[config.mk]
export PLATFORM = ihp-sg13g2
export DESIGN_NAME = ps2_scan_decode_flat
export DESIGN_NICKNAME = d
export VERILOG_FILES = /design/src/rtl/ps2_scan_decode_pkg.sv /design/src/rtl/ps2_scan_decode_if.sv /design/src/rtl/ps2_evt_fifo.sv /design/src/rtl/ps2_scan_decode.sv /design/src/flat_wrapper.sv
export SDC_FILE = /design/constraint.sdc
export NUM_CORES = 1
export LEC_CHECK = 0
export BUFFER_PORTS_ARGS = -buffer_cell sg13g2_buf_1
export CAP_MARGIN = 20
export CORE_ASPECT_RATIO = 1.25
export CORE_MARGIN = 20
export CORE_UTILIZATION = 64
export DETAILED_ROUTE_END_ITERATION = 16
export PLACE_DENSITY = 0.87
export SLEW_MARGIN = 0
export SYNTH_ARGS = -nofsm -noshare
export SYNTH_HDL_FRONTEND = slang
export SYNTH_SLANG_ARGS = --single-unit
[constraint.sdc]
create_clock -name clock -period 3.25 [get_ports clock]
set_input_delay 0.325 -clock clock [delete_from_list [all_inputs] [get_ports clock]]
set_output_delay 0.325 -clock clock [all_outputs]
set_load 0.02 [all_outputs]
[src/rtl/ps2_scan_decode_pkg.sv]
// Shared definitions for the PS/2 set-2 scancode decoder: prefix bytes, FSM encoding,
// status bit positions, modifier table and event entry layout.
package ps2_scan_decode_pkg;

  localparam logic [7:0] BYTE_F0 = 8'hF0;
  localparam logic [7:0] BYTE_E0 = 8'hE0;
  localparam logic [7:0] BYTE_E1 = 8'hE1;
  localparam logic [7:0] BYTE_AA = 8'hAA;
  localparam logic [7:0] BYTE_FA = 8'hFA;
  localparam logic [7:0] BYTE_FE = 8'hFE;
  localparam logic [7:0] BYTE_EE = 8'hEE;

  localparam logic [8:0] PAUSE_CODE = 9'h1E1;
  localparam int         EVT_W      = 18;

  localparam int STAT_BAT    = 0;
  localparam int STAT_ACK    = 1;
  localparam int STAT_RESEND = 2;
  localparam int STAT_ECHO   = 3;
  localparam int STAT_ERR    = 4;
  localparam int STAT_OVF    = 5;
  localparam int STAT_TMO    = 6;

  typedef enum logic [2:0] {
    ST_IDLE   = 3'd0,
    ST_BRK    = 3'd1,
    ST_EXT    = 3'd2,
    ST_EXTBRK = 3'd3,
    ST_PAUSE  = 3'd4
  } scanState_t;

  // Index i is the modState bit owned by the {extended, code} value in entry i.
  localparam logic [8:0] MOD_CODES [8] = '{
    9'h012, 9'h059, 9'h014, 9'h114, 9'h011, 9'h111, 9'h11F, 9'h127
  };

  function automatic logic [7:0] modMask(input logic [8:0] code);
    logic [7:0] m;
    m = '0;
    for (int i = 0; i < 8; i++) begin
      if (code == MOD_CODES[i]) m[i] = 1'b1;
    end
    return m;
  endfunction

endpackage

[src/rtl/ps2_scan_decode_if.sv]
// Bundle between the decoder, the PS/2 byte receiver and the keyboard register front-end.
interface ps2_scan_decode_if;
  // Handshake: scanValid is a one-cycle strobe with no back-pressure; an event leaves
  // the FIFO on every clock where keyValid && keyReady, and keyValid never drops
  // without that pop.
  logic       scanValid;
  logic [7:0] scanByte;
  logic       keyValid;
  logic       keyReady;
  logic [8:0] keyCode;
  logic       keyBreak;
  logic [7:0] keyMods;
  logic [7:0] modState;
  logic [7:0] kbStat;
  logic       statClr;

  modport master (
    output scanValid, scanByte, keyReady, statClr,
    input  keyValid, keyCode, keyBreak, keyMods, modState, kbStat
  );

  modport slave (
    input  scanValid, scanByte, keyReady, statClr,
    output keyValid, keyCode, keyBreak, keyMods, modState, kbStat
  );
endinterface

[src/rtl/ps2_evt_fifo.sv]
// Power-of-two event FIFO with a registered head; a push is accepted when full only
// if a pop happens in the same cycle.
module ps2_evt_fifo
  import ps2_scan_decode_pkg::*;
#(
  parameter int DEPTH = 4
) (
  input  logic                   clock,
  input  logic                   reset,
  input  logic                   push,
  input  logic [EVT_W-1:0]       pushData,
  input  logic                   pop,
  output logic [EVT_W-1:0]       head,
  output logic                   full,
  output logic                   empty,
  output logic [$clog2(DEPTH):0] count
);
  localparam int AW = $clog2(DEPTH);

  logic [EVT_W-1:0] mem [DEPTH];
  logic [AW-1:0]    rdPtr;
  logic [AW-1:0]    wrPtr;
  logic             doPush;
  logic             doPop;

  assign empty  = (count == '0);
  assign full   = (count == (AW+1)'(DEPTH));
  assign doPop  = pop && !empty;
  assign doPush = push && (!full || doPop);
  assign head   = mem[rdPtr];

  always_ff @(posedge clock) begin
    if (!reset) begin
      rdPtr <= '0;
      wrPtr <= '0;
      count <= '0;
      for (int i = 0; i < DEPTH; i++) mem[i] <= '0;
    end else begin
      if (doPush) begin
        mem[wrPtr] <= pushData;
        wrPtr      <= wrPtr + AW'(1);
      end
      if (doPop) rdPtr <= rdPtr + AW'(1);
      count <= count + (AW+1)'(doPush) - (AW+1)'(doPop);
    end
  end

endmodule

[src/rtl/ps2_scan_decode.sv]
// PS/2 set-2 decoder: folds F0/E0/E1 prefixes into single key events, tracks modifiers
// and queues {keyCode, keyBreak, keyMods} entries for the register front-end.
module ps2_scan_decode
  import ps2_scan_decode_pkg::*;
#(
  parameter int DEPTH   = 4,
  parameter int TIMEOUT = 65535
) (
  input  logic                   clock,
  input  logic                   reset,
  ps2_scan_decode_if.slave       bus,
  output scanState_t             dbgState,
  output logic [$clog2(DEPTH):0] dbgCount
);
  localparam int TW = $clog2(TIMEOUT + 1);

  scanState_t       state;
  scanState_t       nextState;
  logic [TW-1:0]    idleCnt;
  logic [2:0]       pauseCnt;
  logic             timedOut;
  logic             fakeShift;
  logic             emit;
  logic             evtBreak;
  logic [8:0]       evtCode;
  logic [7:0]       evtMods;
  logic [7:0]       statSet;
  logic [7:0]       modQ;
  logic [7:0]       statQ;
  logic             pop;
  logic             fifoFull;
  logic             fifoEmpty;
  logic [EVT_W-1:0] head;

  assign fakeShift = (bus.scanByte == 8'h12) || (bus.scanByte == 8'h59);
  assign timedOut  = (state != ST_IDLE) && !bus.scanValid && (idleCnt == TW'(TIMEOUT - 1));
  assign pop       = bus.keyValid && bus.keyReady;

  always_ff @(posedge clock) begin
    if (!reset) state <= ST_IDLE;
    else        state <= nextState;
  end

  always_comb begin
    nextState = state;
    if (timedOut) begin
      nextState = ST_IDLE;
    end else if (bus.scanValid) begin
      case (state)
        ST_IDLE: begin
          if      (bus.scanByte == BYTE_F0) nextState = ST_BRK;
          else if (bus.scanByte == BYTE_E0) nextState = ST_EXT;
          else if (bus.scanByte == BYTE_E1) nextState = ST_PAUSE;
        end
        ST_EXT:   nextState = (bus.scanByte == BYTE_F0) ? ST_EXTBRK : ST_IDLE;
        ST_PAUSE: nextState = (pauseCnt == 3'd6) ? ST_IDLE : ST_PAUSE;
        default:  nextState = ST_IDLE;
      endcase
    end
  end

  always_comb begin
    emit     = 1'b0;
    evtBreak = 1'b0;
    evtCode  = '0;
    statSet  = '0;
    if (timedOut) begin
      statSet[STAT_TMO] = 1'b1;
    end else if (bus.scanValid) begin
      case (state)
        ST_IDLE: begin
          case (bus.scanByte)
            BYTE_F0, BYTE_E0, BYTE_E1: ;
            BYTE_AA:     statSet[STAT_BAT]    = 1'b1;
            BYTE_FA:     statSet[STAT_ACK]    = 1'b1;
            BYTE_FE:     statSet[STAT_RESEND] = 1'b1;
            BYTE_EE:     statSet[STAT_ECHO]   = 1'b1;
            8'h00, 8'hFF: statSet[STAT_ERR]   = 1'b1;
            default: begin
              emit    = 1'b1;
              evtCode = {1'b0, bus.scanByte};
            end
          endcase
        end
        ST_BRK: begin
          emit     = 1'b1;
          evtBreak = 1'b1;
          evtCode  = {1'b0, bus.scanByte};
        end
        ST_EXT: begin
          emit    = (bus.scanByte != BYTE_F0) && !fakeShift;
          evtCode = {1'b1, bus.scanByte};
        end
        ST_EXTBRK: begin
          emit     = !fakeShift;
          evtBreak = 1'b1;
          evtCode  = {1'b1, bus.scanByte};
        end
        ST_PAUSE: begin
          emit    = (pauseCnt == 3'd6);
          evtCode = PAUSE_CODE;
        end
        default: ;
      endcase
    end
    // The snapshot stored with an event is the modifier state after that event.
    evtMods = modQ;
    if (emit) evtMods = evtBreak ? (modQ & ~modMask(evtCode)) : (modQ | modMask(evtCode));
    statSet[STAT_OVF] = emit && fifoFull && !pop;
  end

  always_ff @(posedge clock) begin
    if (!reset) begin
      idleCnt  <= '0;
      pauseCnt <= '0;
      modQ     <= '0;
      statQ    <= '0;
    end else begin
      if (bus.scanValid || nextState == ST_IDLE) idleCnt <= '0;
      else                                       idleCnt <= idleCnt + TW'(1);
      if (state == ST_PAUSE && nextState == ST_PAUSE) pauseCnt <= pauseCnt + {2'b00, bus.scanValid};
      else                                            pauseCnt <= '0;
      modQ  <= evtMods;
      statQ <= (bus.statClr ? 8'h00 : statQ) | statSet;
    end
  end

  ps2_evt_fifo #(.DEPTH(DEPTH)) u_fifo (
    .clock    (clock),
    .reset    (reset),
    .push     (emit),
    .pushData ({evtCode, evtBreak, evtMods}),
    .pop      (pop),
    .head     (head),
    .full     (fifoFull),
    .empty    (fifoEmpty),
    .count    (dbgCount)
  );

  assign bus.keyValid = !fifoEmpty;
  assign bus.keyCode  = head[17:9];
  assign bus.keyBreak = head[8];
  assign bus.keyMods  = head[7:0];
  assign bus.modState = modQ;
  assign bus.kbStat   = statQ;
  assign dbgState     = state;

endmodule

[src/flat_wrapper.sv]
// flat-port wrapper written by rule: the top's interface ports become plain ports
module ps2_scan_decode_flat import ps2_scan_decode_pkg::*;
#(
  parameter int DEPTH   = 4,
  parameter int TIMEOUT = 65535
)
  (clock, reset, dbgState, dbgCount, bus_scanValid, bus_scanByte, bus_keyReady, bus_statClr, bus_keyValid, bus_keyCode, bus_keyBreak, bus_keyMods, bus_modState, bus_kbStat);
  ps2_scan_decode_if bus_i ();
  input  logic clock;
  input  logic reset;
  output scanState_t dbgState;
  output logic [$clog2(DEPTH):0] dbgCount;
  input wire logic [$bits(bus_i.scanValid)-1:0] bus_scanValid;
  input wire logic [$bits(bus_i.scanByte)-1:0] bus_scanByte;
  input wire logic [$bits(bus_i.keyReady)-1:0] bus_keyReady;
  input wire logic [$bits(bus_i.statClr)-1:0] bus_statClr;
  output wire logic [$bits(bus_i.keyValid)-1:0] bus_keyValid;
  output wire logic [$bits(bus_i.keyCode)-1:0] bus_keyCode;
  output wire logic [$bits(bus_i.keyBreak)-1:0] bus_keyBreak;
  output wire logic [$bits(bus_i.keyMods)-1:0] bus_keyMods;
  output wire logic [$bits(bus_i.modState)-1:0] bus_modState;
  output wire logic [$bits(bus_i.kbStat)-1:0] bus_kbStat;
  assign bus_i.scanValid = bus_scanValid;
  assign bus_i.scanByte = bus_scanByte;
  assign bus_i.keyReady = bus_keyReady;
  assign bus_i.statClr = bus_statClr;
  assign bus_keyValid = bus_i.keyValid;
  assign bus_keyCode = bus_i.keyCode;
  assign bus_keyBreak = bus_i.keyBreak;
  assign bus_keyMods = bus_i.keyMods;
  assign bus_modState = bus_i.modState;
  assign bus_kbStat = bus_i.kbStat;
  ps2_scan_decode #(.DEPTH(DEPTH), .TIMEOUT(TIMEOUT)) u_core (.clock(clock), .reset(reset), .bus(bus_i), .dbgState(dbgState), .dbgCount(dbgCount));
endmodule
Yosys cells after proc, flatten, opt, wreduce, memory -nomap -nowiden
Memories as Yosys holds them, arrays and structs flattened. A register that Yosys moved wholly into a read port is not among the register bits. Index checks and enable logic that the tools add are counted.

Reduce and logical (&&, ||, !) cells: 29. Bitwise operators: 5. Add/sub/neg operators: 6. Multiplexer cells: 56. Eq/ne operators: 27.

Operator list (number): $eq 8x8->1 const B (8); $eq 9x9->1 const B (4); $pmux 9 s4 (1); $mux 1 (33); $mux 8 (4); $eq 9x5->1 const B (3); $mux 18 (1); $mux 3 (6); $mux 9 (2); $reduce_or 18->1 (1); $add 16x1->16 const B (1); $eq 16x16->1 const B (1); $mux 5 (3); $eq 3x3->1 const B (4); $eq 9x7->1 const B (1); $logic_and 1x1->1 (9); $logic_not 3->1 (3); $pmux 3 s3 (1); $reduce_or 9->1 (1); $and 8x8->8 (1); $eq 8x5->1 const B (1); $eq 8x7->1 const B (1); $logic_not 8->1 (1); $mux 2 (4); other kinds (16) (28).

Bits in writable memories: 72. Memories kept: 1. Register bits after elaboration: 45. Logic and storage cells: 132.

Memory list: u_core.u_fifo.mem (depth 4, width 18, rd ports 1, clocked after memory_dff 1, wr ports 4, line ps2_evt_fifo.sv:20) `logic [EVT_W-1:0] mem [DEPTH];`.

Longest topological paths before layout
Gate-level depths: netlist of run 1.

Depth after elaboration: 14. Mapped depth: 12.

By module
Synthesis of run 1 repeated with hierarchy kept, for this count alone.

Cell total of the unflattened synthesis: 685. Area total of the unflattened synthesis: 11728.2 sq um.

Modules (own cells, without submodules): ps2_evt_fifo (area each 7518.9 sq um, seq. area each 3968.1 sq um, instances 1, cells each 397); ps2_scan_decode (area each 4209.3 sq um, seq. area each 1812.6 sq um, instances 1, cells each 288).

Worst setup path before layout of run 1
OpenSTA, ideal clock, no wires.

Path kind: register to output. From: register (tool-made name). To: output bus_keyBreak. Arrival time: 1219 ps. Required time: 2925 ps. Slack: 1706 ps. Cell stages (with the launch flop): 4. Path through: dfrbpq_1 buf_1 buf_1 mux4_1.

RTL lines: to (decl) (line flat_wrapper.sv:19) `output wire logic [$bits(bus_i.keyBreak)-1:0] bus_keyBreak;`.

==> results of run 1 <==
## synth_stat cells (2+ instances only)
library cell	number
sg13g2_mux2_1	6
sg13g2_nand2_2	2
sg13g2_a21oi_1	17
sg13g2_and4_1	6
sg13g2_nand3b_1	4
sg13g2_buf_1	15
sg13g2_and2_1	12
sg13g2_inv_1	23
sg13g2_mux2_2	2
sg13g2_buf_8	11
sg13g2_xnor2_1	9
sg13g2_nor2b_1	10
sg13g2_and3_1	4
sg13g2_or4_1	3
sg13g2_nor2_1	49
sg13g2_dfrbpq_1	118
sg13g2_a221oi_1	2
sg13g2_nand2_1	35
sg13g2_a22oi_1	6
sg13g2_o21ai_1	90
sg13g2_nand4_1	7
sg13g2_mux4_1	18
sg13g2_or3_1	2
sg13g2_a21oi_2	6
sg13g2_a21o_1	4
sg13g2_nand2b_1	7
sg13g2_nor4_1	12
sg13g2_or2_1	6
sg13g2_buf_4	10
sg13g2_xor2_1	11
sg13g2_nand3_1	84
sg13g2_buf_2	16
sg13g2_nor3_1	13
## worst min path at each step
stage                                           to  slack, ns  cells after the start
final                                    flip-flop       0.27                      4
after global placement    u_core.u_fifo.mem[1][12]       0.28                      2
after global routing                     flip-flop       0.29                      4
after detailed placement   u_core.u_fifo.mem[2][9]       0.28                      2
after CTS                                flip-flop       0.26                      4
after floorplan            u_core.u_fifo.mem[1][2]       0.27                      2
## sequential cells by signal, indices dropped and copies added, names as in the netlist, named ones only
| signal | count |
|---|---|
| u_core.u_fifo.count | 3 |
| u_core.bus.kbStat | 7 |
| u_core.dbgState | 3 |
| u_core.bus.modState | 8 |
| u_core.idleCnt | 16 |
| u_core.u_fifo.wrPtr | 2 |
| u_core.pauseCnt | 3 |
| u_core.u_fifo.mem | 72 |
| u_core.u_fifo.rdPtr | 2 |
## worst max-delay path, cell delays in order, from the launching register on
cell and delay (ns):
sg13g2_dfrbpq_1 0.32, sg13g2_buf_2 0.28, sg13g2_buf_1 0.35, sg13g2_mux4_1 0.32
sg13g2_buf_1 0.12
## per-stage QoR
stage | power, mW | instances | cell area (sq um) | util (%)
after floorplan | 2.22 | 744 | 12200 | -
after global placement | 2.25 | 799 | 12200 | 71.9
after detailed placement | 2.25 | 799 | 12200 | 71.9
after CTS | 4.29 | 858 | 13800 | 81.0
after global routing | 4.40 | 858 | 13800 | 81.0
final | 4.29 | 858 | 13800 | 81.0
## cells by family after synthesis
family | count (synthesis) | synth area share, %
and+or+nand+nor | 260 | 20.8
DFF | 118 | 51.1
AOI/OAI and AO/OA | 125 | 10.6
muxes | 26 | 7.38
buffers and inverters | 76 | 7.33
other | 2 | 0.128
xor gates and xnor gates | 20 | 2.57
## power breakdown
group / total [mW] / switching, mW / internal [mW]
clock: 2.05 / 0.580 / 1.46
combinational: 0.230 / 0.126 / 0.104
sequential: 2.02 / 0.0156 / 2.00
## area by class of cell
| type | instances | share of cell area (%) |
|---|---|---|
| Sequential cell | 118 | 41.9 |
| Multi-Input combinational cell | 431 | 33.9 |
| Clock buffer | 49 | 10.9 |
| Tie cell | 119 | 6.26 |
| Timing Repair Buffer | 108 | 5.71 |
| Inverter | 23 | 0.907 |
| Clock inverter | 10 | 0.394 |
## cell usage in the layout, fill, tap and decap left out, drive strengths merged, types with 7 or more instances in the layout
master	count
nand4	7
mux4	18
nand2	37
xor2	11
o21ai	90
nand3	84
and2	12
nor2b	11
nor4	13
xnor2	9
tiehi	118
buf	157
nor2	50
mux2	8
nand2b	7
dfrbpq	118
a21oi	23
nor3	14
inv	33
## routing by layer
metal	track usage, %	up-vias
Metal1	-	2662
Metal2	29.9	2493
Metal3	14.0	276
Metal4	0.878	6
Metal5	0	-
==> results.md, run 1 <==
- Summing the sequential cell areas from Yosys gives 51.1% of the chip area.
- The first-pass GRT wire length is 36,900 um.
- At the worst endpoint, the required time is a little under 3 ns.
- The tree is rooted in a sg13g2_buf_8.
- At the end of routability-driven placement, the weighted congestion stood at 0.530.
- The power density over the cells is 311 nW/um^2.
- The transition at the pin with the smallest max-transition slack is 0.575 ns.
- The max-fanout violation count came to 1.
- The count of state elements after synthesis is 118.
- The post-route antenna net violation count is 0.
- For this design the top-level I/O count stands at 54.
- The sequential standard cell area is 5780 sq um.
- The worst register-to-register path begins at u_core.dbgState[2].
- The number of buffers on the longest clock path is 3.
- The worst register-to-register path ends at u_core.u_fifo.mem[1][9].
- The critical path ends at bus_keyCode[6].
- The worst setup path is captured at an output port.
- The relative area change from synthesis to final layout is 22.0%.
- The count of instances resized after the clock tree is built is 0.
- Setup repair after global routing left no endpoint under its margin.
- The synthesized instance count is about 630.
- The detailed-routing iteration count for the pre-antenna-repair pass is 5.
- The number of clock sinks is 118.
- The count of filler cells inserted in the layout is 628.
- In the finished design, the share of the clock period the worst path needs comes to 64.2%.
- The run finished, with violations left.
- The post-CTS clock slew at the launch and capture registers of the worst setup and hold paths is approximately 0.020 ns.
- The DRC marker count from the first detailed-route iteration is around 370.
- Before CTS, the worst setup slack after placement is 0.907 ns.
- The tightest hold path in the finished design has a slack of 0.269 ns.
- The kind of critical path is flip-flop to output port.
- The number of global-route vias before repair came to 5,398.
- Measured against its own limit, the worst slew margin works out to 77.1%.
- The final layout contains routed wiring with a total length of ~23,000 um.
- Post-CTS timing repair inserted 0 buffers for setup.
- The number of setup violations in the final report is 0.
- After global routing the overflow that remains totals 0.
- Across all layers, the routed design uses 5,437 vias.
- Dividing the detail-routed via count by the number of cells gives 6.34.
- The Metal4 wire length is around 1900 um.
- For this design the static power due to leakage is around 300 nW.
- The half-perimeter wire length after detailed placement is approximately 17,000 um.
- In the detailed route, the total length drawn on Metal3 is 8700 um.
- The total routing resource utilization after global routing is a little over a tenth.
- Buffers inserted to repair hold after CTS numbered 0.
- The Yosys warning count is 1.
- The number of levels the H-tree was split into is 5.
- Entering global routing, the biggest net connects 17 pins.
- VDD sags by at most roughly 4.5 mV.
- The biggest fanout along the worst timing path is 8.
- The clock period could shrink to 2.09 ns.
- The number of nets in the finished design is 863.
- The worst path meets setup with approximately 1.2 ns of slack.
- The die is 159 um wide.
- The number of failing hold endpoints at the final stage came to 0.
- The final reports fail on fanout limit.
- In this run the mean area of a mapped cell was 18.0 sq um.
- The timing-limited maximum frequency is 480 MHz.
- The worst hold path begins at bus_keyReady.
- For this block, wires on Metal2 add up to 12,700 um.
- In this run the vertical extent of the chip is 189 um.
- The highest routing layer actually used is Metal5.
- Summed over all instances, the cell type with the most area after synthesis is sg13g2_dfrbpq_1.
- Buffers inserted during clock tree synthesis total 49.
- The starting density of the core is 66.4%.
- The footprint of the multi-input gates is 4680 sq um.
- After detailed routing, the average wire length per cell comes to about 27 um.
- The total standard cell area after synthesis is between 10,000 and 15,000 sq um.
- The setup total negative slack is 0 ns.
- The number of remaining DRC errors is 0.
- The floorplan die area is 30,000 sq um.
- The nature of the critical path startpoint is a flip-flop.
- The number of antenna violations at the first check in global routing was 0.
- After synthesis, the cell types taking the most area are sg13g2_dfrbpq_1 (51%), sg13g2_o21ai_1 (7.2%), sg13g2_nand3_1 (6.7%), sg13g2_mux4_1 (6.1%), sg13g2_nor2_1 (3.1%).
- The worst register-to-register path has a depth of 10.
- During placement, the flow inserted port buffers numbering 52.
- The latest clock arrival within the worst-skew pair is 0.37 ns.
- 0 antenna diodes ended up in the layout.
- The largest clock skew in the final design is 0.00665 ns.
- The most used flip-flop cell after synthesis is sg13g2_dfrbpq_1.
- The synthesized design devotes to its leading area cell type 51.1% of total area.
- The final-report max-slew violation count is 0.
- The total number of placement rows is 38.
- The slack of the worst reg-to-reg path is 1.17 ns.
- The number of maximum-capacitance violations is 0.
- The min-delay analysis places its worst path in the category primary input to flip-flop.
- The CTS tree is built.
- The fraction of final layout cells with drive strength greater than 1 is 7.58%.
- The placeable core region is 17,000 sq um.
- The arrival time of the worst setup path is 1.76 ns.
- After synthesis, the netlist uses 40 different library cells.
- The flow inserted 0 tap cells.
No activity file was read; power rests on OpenSTA's default activity.
==> run 2, diff against run 1 <==
Settings changed: CORE_UTILIZATION 64 to 60, PLACE_DENSITY 0.87 to 0.82.
Clock period 3.25 ns to 2.15 ns, I/O delays scaled along.
==> results.md, run 2 (synthesis gave the netlist of run 1 again) <==
- The post-detailed-route wirelength per cell came to 26.4 um (-2.9%).
- The biggest fanout along the worst timing path was 8 (unchanged).
- The first-pass GRT wire length is 36,600 um (-0.96%).
- The number of global-route vias before repair is 5,492 (+1.7%).
- The arrival time of the worst setup path came to 2.02 ns (+0.26 ns).
- The total I/O pin count is 54 (unchanged).
- The number of maximum-capacitance violations is 0 (unchanged).
- The vertical extent of the die is 193 um (+2.6%).
- The placeable core region is 18,000 sq um (+6.0%).
- The final cycle utilization of the critical path is 83.4%.
- The starting density of the core was 62.7% (-3.7 points).
- The static leakage is 359 nW (+18%).
- The kind of path behind the tightest hold check is primary input to flip-flop.
- The total number of placement rows was 39 (+2.6%).
- The count of instances resized after the clock tree is built is 0 (unchanged).
- The number of flip-flops under the largest register name came to 72 (unchanged).
- The required time of the worst setup path was 2.37 ns (-0.55 ns).
- The worst setup path is launched from a flip-flop.
- The transition at the pin with the smallest max-transition slack is 0.451 ns (-0.124 ns).
- The checks that failed: fanout limit.
- The sequential standard cell area is 5780 sq um (unchanged).
- The floorplan die area is 31,500 sq um (+5.1%).
- The worst-case headroom to the max-slew limit was 82.0% (+5.0 points).
- The total wire length after detailed routing is 22,800 um (-2.0%).
- The cell that appears most often on the critical path is sg13g2_buf_1.
- The type of destination of the critical path is a flip-flop.
- The largest clock skew in the final design came to 0.00972 ns (+0.00307 ns).
- The half-perimeter wire length after detailed placement is 16,100 um (-3.3%).
- The timing-limited maximum frequency is 557 MHz.
- The number of hold buffers added after CTS is 0 (unchanged).
- The kind of critical path is flip-flop to flip-flop.
- The buffers inserted during post-CTS setup optimization is 0 (unchanged).
- The last weighted congestion value of the routability-driven placer is 0.524 (-1.1%).
- The post-CTS clock slew at the launch and capture registers of the worst setup and hold paths came to 0.02 ns (about the same).
- The number of buffers on the longest clock path is 3 (unchanged).
- The clock buffer count from CTS is 49 (unchanged).
- The number of buffers added on ports was 52 (unchanged).
- The detailed-routing iteration count for the pre-antenna-repair pass is 4 (-1).
- The max-fanout violation count is 1 (unchanged).
- The number of setup violations in the final report is 0 (unchanged).
- The latest clock arrival within the worst-skew pair is 0.37 ns (about the same).
- The cell family contributing the most delay on the critical path is simple AND/OR/NAND/NOR gates.
- The total routing resource utilization after global routing came to 10.1% (-0.55 points).
- The count of buffer and inverter cells on the critical path is 4 (+1).
- The count of filler cells inserted in the layout came to 712 (+13%).
- The library cells used most frequently in the layout, excluding fill and tap cells, are sg13g2_dfrbpq_1 (118), sg13g2_tiehi (118), sg13g2_buf_1 (109).
- Setup repair after global routing left no endpoint under its margin.
- The die outline width is 163 um (+2.5%).
- The footprint of the multi-input gates is 4680 sq um (unchanged).
- The largest incremental delay on the critical path is 0.23 ns (-0.12 ns).
- The number of remaining DRC errors is 0 (unchanged).
- The DRC marker count from the first detailed-route iteration came to 283 (-23%).
- The post-route antenna net violation count is 0 (unchanged).
- The number of nets in the finished design came to 871 (+0.93%).
- The number of diodes is 0 (unchanged).
- Compared with the post-synthesis result, the final layout area differs by 22.9%.
- The worst supply voltage drop on vdd is 6.99 mV (+56%).
- The routed design could run at a clock period as short as ~1.8 ns.
- The number of levels the H-tree was split into is 5 (unchanged).
- The CTS tree is built.
- The flow ran to the end, but the final reports show violations.
- The vias per cell is 6.24 (-1.6%).
- The signal on the critical path passes through buf_1 -> nor2_1 -> nand2_1 -> nor3_2 -> o21ai_1 -> buf_8 -> buf_1 -> buf_1 -> o21ai_1.
- The number of tap cells added at floorplan is 0 (unchanged).
- The number of antenna violations at the first check in global routing is 0 (unchanged).
- The number of clock sinks is 118 (unchanged).
- The slack of the worst reg-to-reg path is 0.36 ns (-0.81 ns).
- The via count is 5,401 (-0.66%).
- The critical-path cell with the highest stage delay is sg13g2_nor2_1.
- The power density over the cells is 468 nW/um^2 (+50%).
- The number of failing hold endpoints at the final stage came to 0 (unchanged).
- The post-route worst hold slack came to 0.125 ns (-0.143 ns).
- The fraction of final layout cells with drive strength greater than 1 is 8.08% (+0.51 points).
- The setup total negative slack came to 0 ns (unchanged).
- The register containing the most flip-flops in the final layout is u_core.u_fifo.mem.
- The global-route congestion overflow total is 0 (unchanged).
- The clock root buffer is sg13g2_buf_8.
- The largest net degree at the start of global routing was 17 (unchanged).
- The final-report max-slew violation count is 0 (unchanged).
run 2: metal layers:
metal   vias to the layer above  part of all wire [%]  wire length [um]  track usage, %
Metal1                     2674                     -                 -               -
Metal2                     2503                    55             12500            27.8
Metal5                        -                  0.14                32               0
Metal4                        6                   5.1              1160           0.264
Metal3                      218                    40              9170            14.2
run 2: layout make-up:
class / instances / share of cell area, %
repair buffers: 116 / 6.40
clock inverters: 10 / 0.392
flip-flops and latches: 118 / 41.6
clock buffers: 49 / 10.8
inverters: 23 / 0.901
tie cells: 119 / 6.21
multi-input cells: 431 / 33.7
run 2: report_power, final:
group / internal (mW) / switching [mW] / total (mW)
sequential: 3.03 / 0.0269 / 3.05
combinational: 0.162 / 0.186 / 0.348
clock: 2.21 / 0.890 / 3.10
run 2: tightest hold or removal path, delay by kind of cell:
kind / cells / cell delay (ns)
AO/OA/AOI/OAI: 1 / 0.04
AND/OR/NAND/NOR: 1 / 0.07
buffers and inverters: 1 / 0.13
run 2: metrics by stage:
| stage | total power [mW] | instance area, sq um | util [%] | std cells | setup slack, ns |
|---|---|---|---|---|---|
| floorplan | 3.36 | 12200 | - | 744 | 0.716 |
| detailed placement | 3.41 | 12300 | 68.4 | 807 | 0.225 |
| CTS | 6.50 | 13900 | 77.0 | 866 | 0.412 |
| global route | 6.67 | 13900 | 77.0 | 866 | 0.222 |
| finish | 6.50 | 13900 | 77.0 | 866 | 0.356 |
| global placement | 3.40 | 12300 | 68.4 | 807 | 0.252 |
run 2: worst paths after layout:
check	from	cells after the start	endpoint
setup / recovery	u_core.dbgState[0]	9	u_core.u_fifo.mem[2][15]
setup reg to reg	u_core.dbgState[0]	9	u_core.u_fifo.mem[2][15]
hold / removal	reset	3	u_core.u_fifo.mem[2][17]
hold reg to reg	u_core.u_fifo.mem[0][5]	2	u_core.u_fifo.mem[0][5]
==> run 3, diff against run 2 <==
Settings changed: ABC_AREA from default to 1.
Clock period 2.15 ns to 1.7 ns, I/O delays scaled along.
==> results.md, run 3 <==
- The vias per cell is 6.03 (-3.3%).
- The mean post-synth cell area is 14.8 sq um (-18%).
- The checks that failed: fanout limit, setup timing.
- The biggest fanout along the worst timing path came to 5 (-3).
- The number of distinct library cells after synthesis is 32 (-20%).
- The Yosys warning count is 1 (unchanged).
- The worst hold path terminates at u_core.bus.kbStat[4].
- The share of the synthesized area in the top cell type is 50.9% (-0.24 points).
- The detailed-routing iteration count for the pre-antenna-repair pass is 5 (+1).
- The number of hold buffers added after CTS is 0 (unchanged).
- TritonCTS built the clock tree.
- The post-route antenna net violation count came to 0 (unchanged).
- The number of diodes is 0 (unchanged).
- STA classifies the critical path startpoint as a flip-flop.
- The last weighted congestion value of the routability-driven placer is 0.531 (+1.2%).
- The tightest min-delay check is of the primary input to flip-flop type.
- The flow ran to the end, but the final reports show violations.
- The total routing resource utilization after global routing is 11.6% (+1.5 points).
- The total standard cell area after synthesis is 11,400 sq um (+0.48%).
- Setup repair after global routing could not meet its margin everywhere.
- The max-fanout violation count came to 1 (unchanged).
- The non-filler instance count after layout is 1,105 (+28%).
- The DRC marker count from the first detailed-route iteration is 607 (+110%).
- The required time of the worst setup path is 1.94 ns (-0.43 ns).
- The global-route congestion overflow total was 0 (unchanged).
- The first-pass GRT wire length is 41,700 um (+14%).
- The number of nets in the finished design is 1,110 (+27%).
- The fraction of final layout cells with drive strength greater than 1 was 17.9% (+9.8 points).
- The worst-case headroom to the max-slew limit is 90.4% (+8.4 points).
- The total number of placement rows was 39 (unchanged).
- The number of cells on the worst reg-to-reg path is 15 (+6).
- The total wire length after detailed routing is 27,600 um (+21%).
- The post-CTS clock slew at the launch and capture registers of the worst setup and hold paths is 0.02 ns (about the same).
- The switching power of the nets was 1.75 mW (+58%).
- The post-route worst setup slack was -0.0250 ns (-0.381 ns).
- The combinational share of power is 9.4% (+4.1 points).
- The library cells used most frequently in the layout, excluding fill and tap cells, are sg13g2_nand2_1 (158), sg13g2_buf_1 (151), sg13g2_tiehi (118).
- The switching share of total power was 20.1% (+3.2 points).
- Ranked by total cell area, the synthesized netlist is headed by sg13g2_dfrbpq_1 (51%), sg13g2_nand2_1 (11%), sg13g2_nand3_1 (4.6%), sg13g2_a21oi_1 (4.3%), sg13g2_o21ai_1 (3.8%).
- Counting flops per register, the top entry is u_core.u_fifo.mem.
- The time the worst path needs with I/O delays and setup is 1.73 ns (-0.0690 ns).
- The arrival time of the worst setup path is 1.97 ns (-0.05 ns).
- The number of flip-flops under the largest register name is 72 (unchanged).
- The total I/O pin count is 54 (unchanged).
- The internal cell power came to 6.94 mW (+28%).
- The clock network fraction of design power was 45.3% (-2.4 points).
- The via count is 6,661 (+23%).
- The sequential power share is 45.3% (-1.6 points).
- Compared with the post-synthesis result, the final layout area differs by 34.1%.
- The floorplan die area is 31,600 sq um (+0.37%).
- The number of levels the H-tree was split into came to 5 (unchanged).
- The count of cells along the worst hold path came to 4 (+1).
- The half-perimeter wire length after detailed placement is 19,200 um (+19%).
- The number of tap cells added at floorplan came to 0 (unchanged).
- The power density over the cells was 570 nW/um^2 (+22%).
- The number of setup violations in the final report was 8 (+8).
- The die outline width is 163 um (+0.18%).
- The largest net degree at the start of global routing was 17 (unchanged).
- The transition at the pin with the smallest max-transition slack came to 0.241 ns (-0.210 ns).
- The post-detailed-route wirelength per cell is 25.0 um (-5.3%).
- The cell accounting for the most synthesized area is sg13g2_dfrbpq_1.
- The number of clock sinks was 118 (unchanged).
- In the synthesized netlist, the cells that appear most often are sg13g2_nand2_1 (167), sg13g2_dfrbpq_1 (118), sg13g2_inv_1 (68).
- The number of buffers on the longest clock path came to 3 (unchanged).
- The number of failing hold endpoints at the final stage is 0 (unchanged).
- The latest clock arrival within the worst-skew pair is 0.37 ns (about the same).
- The static leakage came to 302 nW (-16%).
- The count of state elements after synthesis is 118 (unchanged).
- The worst hold path begins at bus_statClr.
- The clock buffer count from CTS is 49 (unchanged).
- The destination of the worst register-to-register timing path is u_core.u_fifo.mem[0][3].
- The sequential share of the synthesized area is 50.9% (-0.24 points).
- The most common cell in the synthesized netlist is sg13g2_nand2_1.
- The number of global-route vias before repair is 6,263 (+14%).
- The timing-limited maximum frequency was 580 MHz (+4.0%).
- The post-route worst hold slack is 0.109 ns (-0.0166 ns).
- The vertical extent of the die is 194 um (+0.19%).
- The tree is rooted in a sg13g2_buf_8.
- The count of filler cells inserted in the layout is 631 (-11%).
- The starting density of the core was 62.7% (about the same).
- The final-report max-slew violation count came to 0 (unchanged).
- The largest clock skew in the final design is 0.0144 ns (+0.00468 ns).
- The number of maximum-capacitance violations is 0 (unchanged).
- The final cycle utilization of the critical path was 101% (+18 points).
- The number of remaining DRC errors is 0 (unchanged).
- The most common cell after layout, fill and taps aside is sg13g2_nand2_1.
- The synthesized instance count is 766 (+22%).
- The overall power of the completed layout is 8.68 mW (+33%).
- The kind of critical path is flip-flop to flip-flop.
- The startpoint identified for the worst register-to-register timing path is u_core.dbgState[2].
- The slack of the worst reg-to-reg path is -0.03 ns (-0.38 ns).
- The number of buffers added on ports was 52 (unchanged).
- The placeable core region is 18,100 sq um (+0.39%).
- The flip-flop cell with the highest count after synthesis is sg13g2_dfrbpq_1.
- The worst supply voltage drop on vdd is 18.5 mV (+160%).
- The number of antenna violations at the first check in global routing is 0 (unchanged).
- The number of placed cells counting well taps is 1,030 (+28%).
- The worst setup path is captured at a flip-flop.
-- run 3: cell types whose count changed after synthesis, moves of 10 or more --
cell,before,now
sg13g2_and2_1,12,1
sg13g2_nor4_1,12,0
sg13g2_nand2_2,2,36
sg13g2_nor2_2,1,18
sg13g2_xor2_1,11,1
sg13g2_nand3_1,84,57
sg13g2_a21oi_1,17,54
sg13g2_o21ai_1,90,47
sg13g2_inv_1,23,68
sg13g2_nand2_1,35,167
sg13g2_buf_2,16,0
sg13g2_nor3_1,13,29
sg13g2_mux4_1,18,0
sg13g2_a22oi_1,6,23
-- run 3: worst max-delay path by stage --
stage                                  start  slack [ns]                       to
final                     u_core.dbgState[2]       -0.03  u_core.u_fifo.mem[0][3]
after detailed placement     bus_scanByte[5]       -0.15  u_core.u_fifo.mem[0][3]
after global routing      u_core.dbgState[2]        -0.1  u_core.u_fifo.mem[1][4]
after CTS                 u_core.dbgState[2]       0.003  u_core.u_fifo.mem[0][3]
after floorplan           u_core.dbgState[2]       0.004  u_core.u_fifo.mem[0][6]
after global placement       bus_scanByte[3]       -0.04  u_core.u_fifo.mem[1][4]
-- run 3: cells by family after synthesis --
logic type | share of synthesized area (%)
AO/OA/AOI/OAI | 10.3
XOR/XNOR | 0.511
buffers and inverters | 7.22
flip-flops | 50.9
multiplexers | 0.479
other | 0.128
AND/OR/NAND/NOR | 30.5
-- run 3: worst max-delay path, stage by stage (launching register included) --
cell	delay, ns
sg13g2_dfrbpq_2	0.19
sg13g2_nor3_2	0.10
sg13g2_nor2b_2	0.14
sg13g2_nand2_2	0.06
sg13g2_nor2_2	0.07
sg13g2_nand2_2	0.08
sg13g2_nand3_1	0.11
sg13g2_nand3_1	0.15
sg13g2_inv_2	0.06
sg13g2_nand2_2	0.09
sg13g2_buf_2	0.10
sg13g2_nor2_2	0.06
sg13g2_nand3_1	0.12
sg13g2_buf_2	0.13
sg13g2_nand3_1	0.07
sg13g2_o21ai_1	0.07
-- run 3: area by class of cell --
type                       count  area (sq um)  share of cell area, %
inverter                      81           513                   3.37
multi-input combinational    537          4850                   31.8
clock buffer                  49          1500                   9.87
tie                          119           864                   5.67
clock inverter                10          54.4                  0.357
timing repair buffer         191          1670                   10.9
sequential                   118          5790                   38.0
-- run 3: power by group through the flow --
stage	registers [mW]	clock network, mW	logic [mW]
4_1_cts	3.93	3.93	0.785
3_5_place_dp	3.96	0	0.761
6_report	3.93	3.93	0.819
3_3_place_gp	3.95	0	0.735
2_1_floorplan	3.95	0	0.466
5_1_grt	3.94	4.10	0.891
-- run 3: metrics by stage --
step	util (%)	instance area [sq um]	worst slack [ns]	TNS [ns]
5_1_grt	84.1	15200	-0.0998	-2.56
3_5_place_dp	73.7	13400	-0.154	-4.43
3_3_place_gp	73.7	13400	-0.0418	-0.254
6_report	84.1	15200	-0.0250	-0.0704
2_1_floorplan	-	12200	0.00381	0
4_1_cts	82.8	15000	0.00292	0
-- run 3: per-layer routing --
metal   routed length [um]  vias to the layer above  global-route usage (%)
Metal5                  40                        -                       0
Metal3               10000                      469                    14.9
Metal2               14300                     3031                    33.0
Metal4                3190                        6                   0.860
Metal1                   -                     3155                       -
-- run 3: repair_timing --
action | CTS | global route
pin swaps | 7 | 37
endpoints found under the setup margin | 37 | 94
resized for setup | 9 | 44
cloned | 0 | 0
setup buffers | 7 | 11
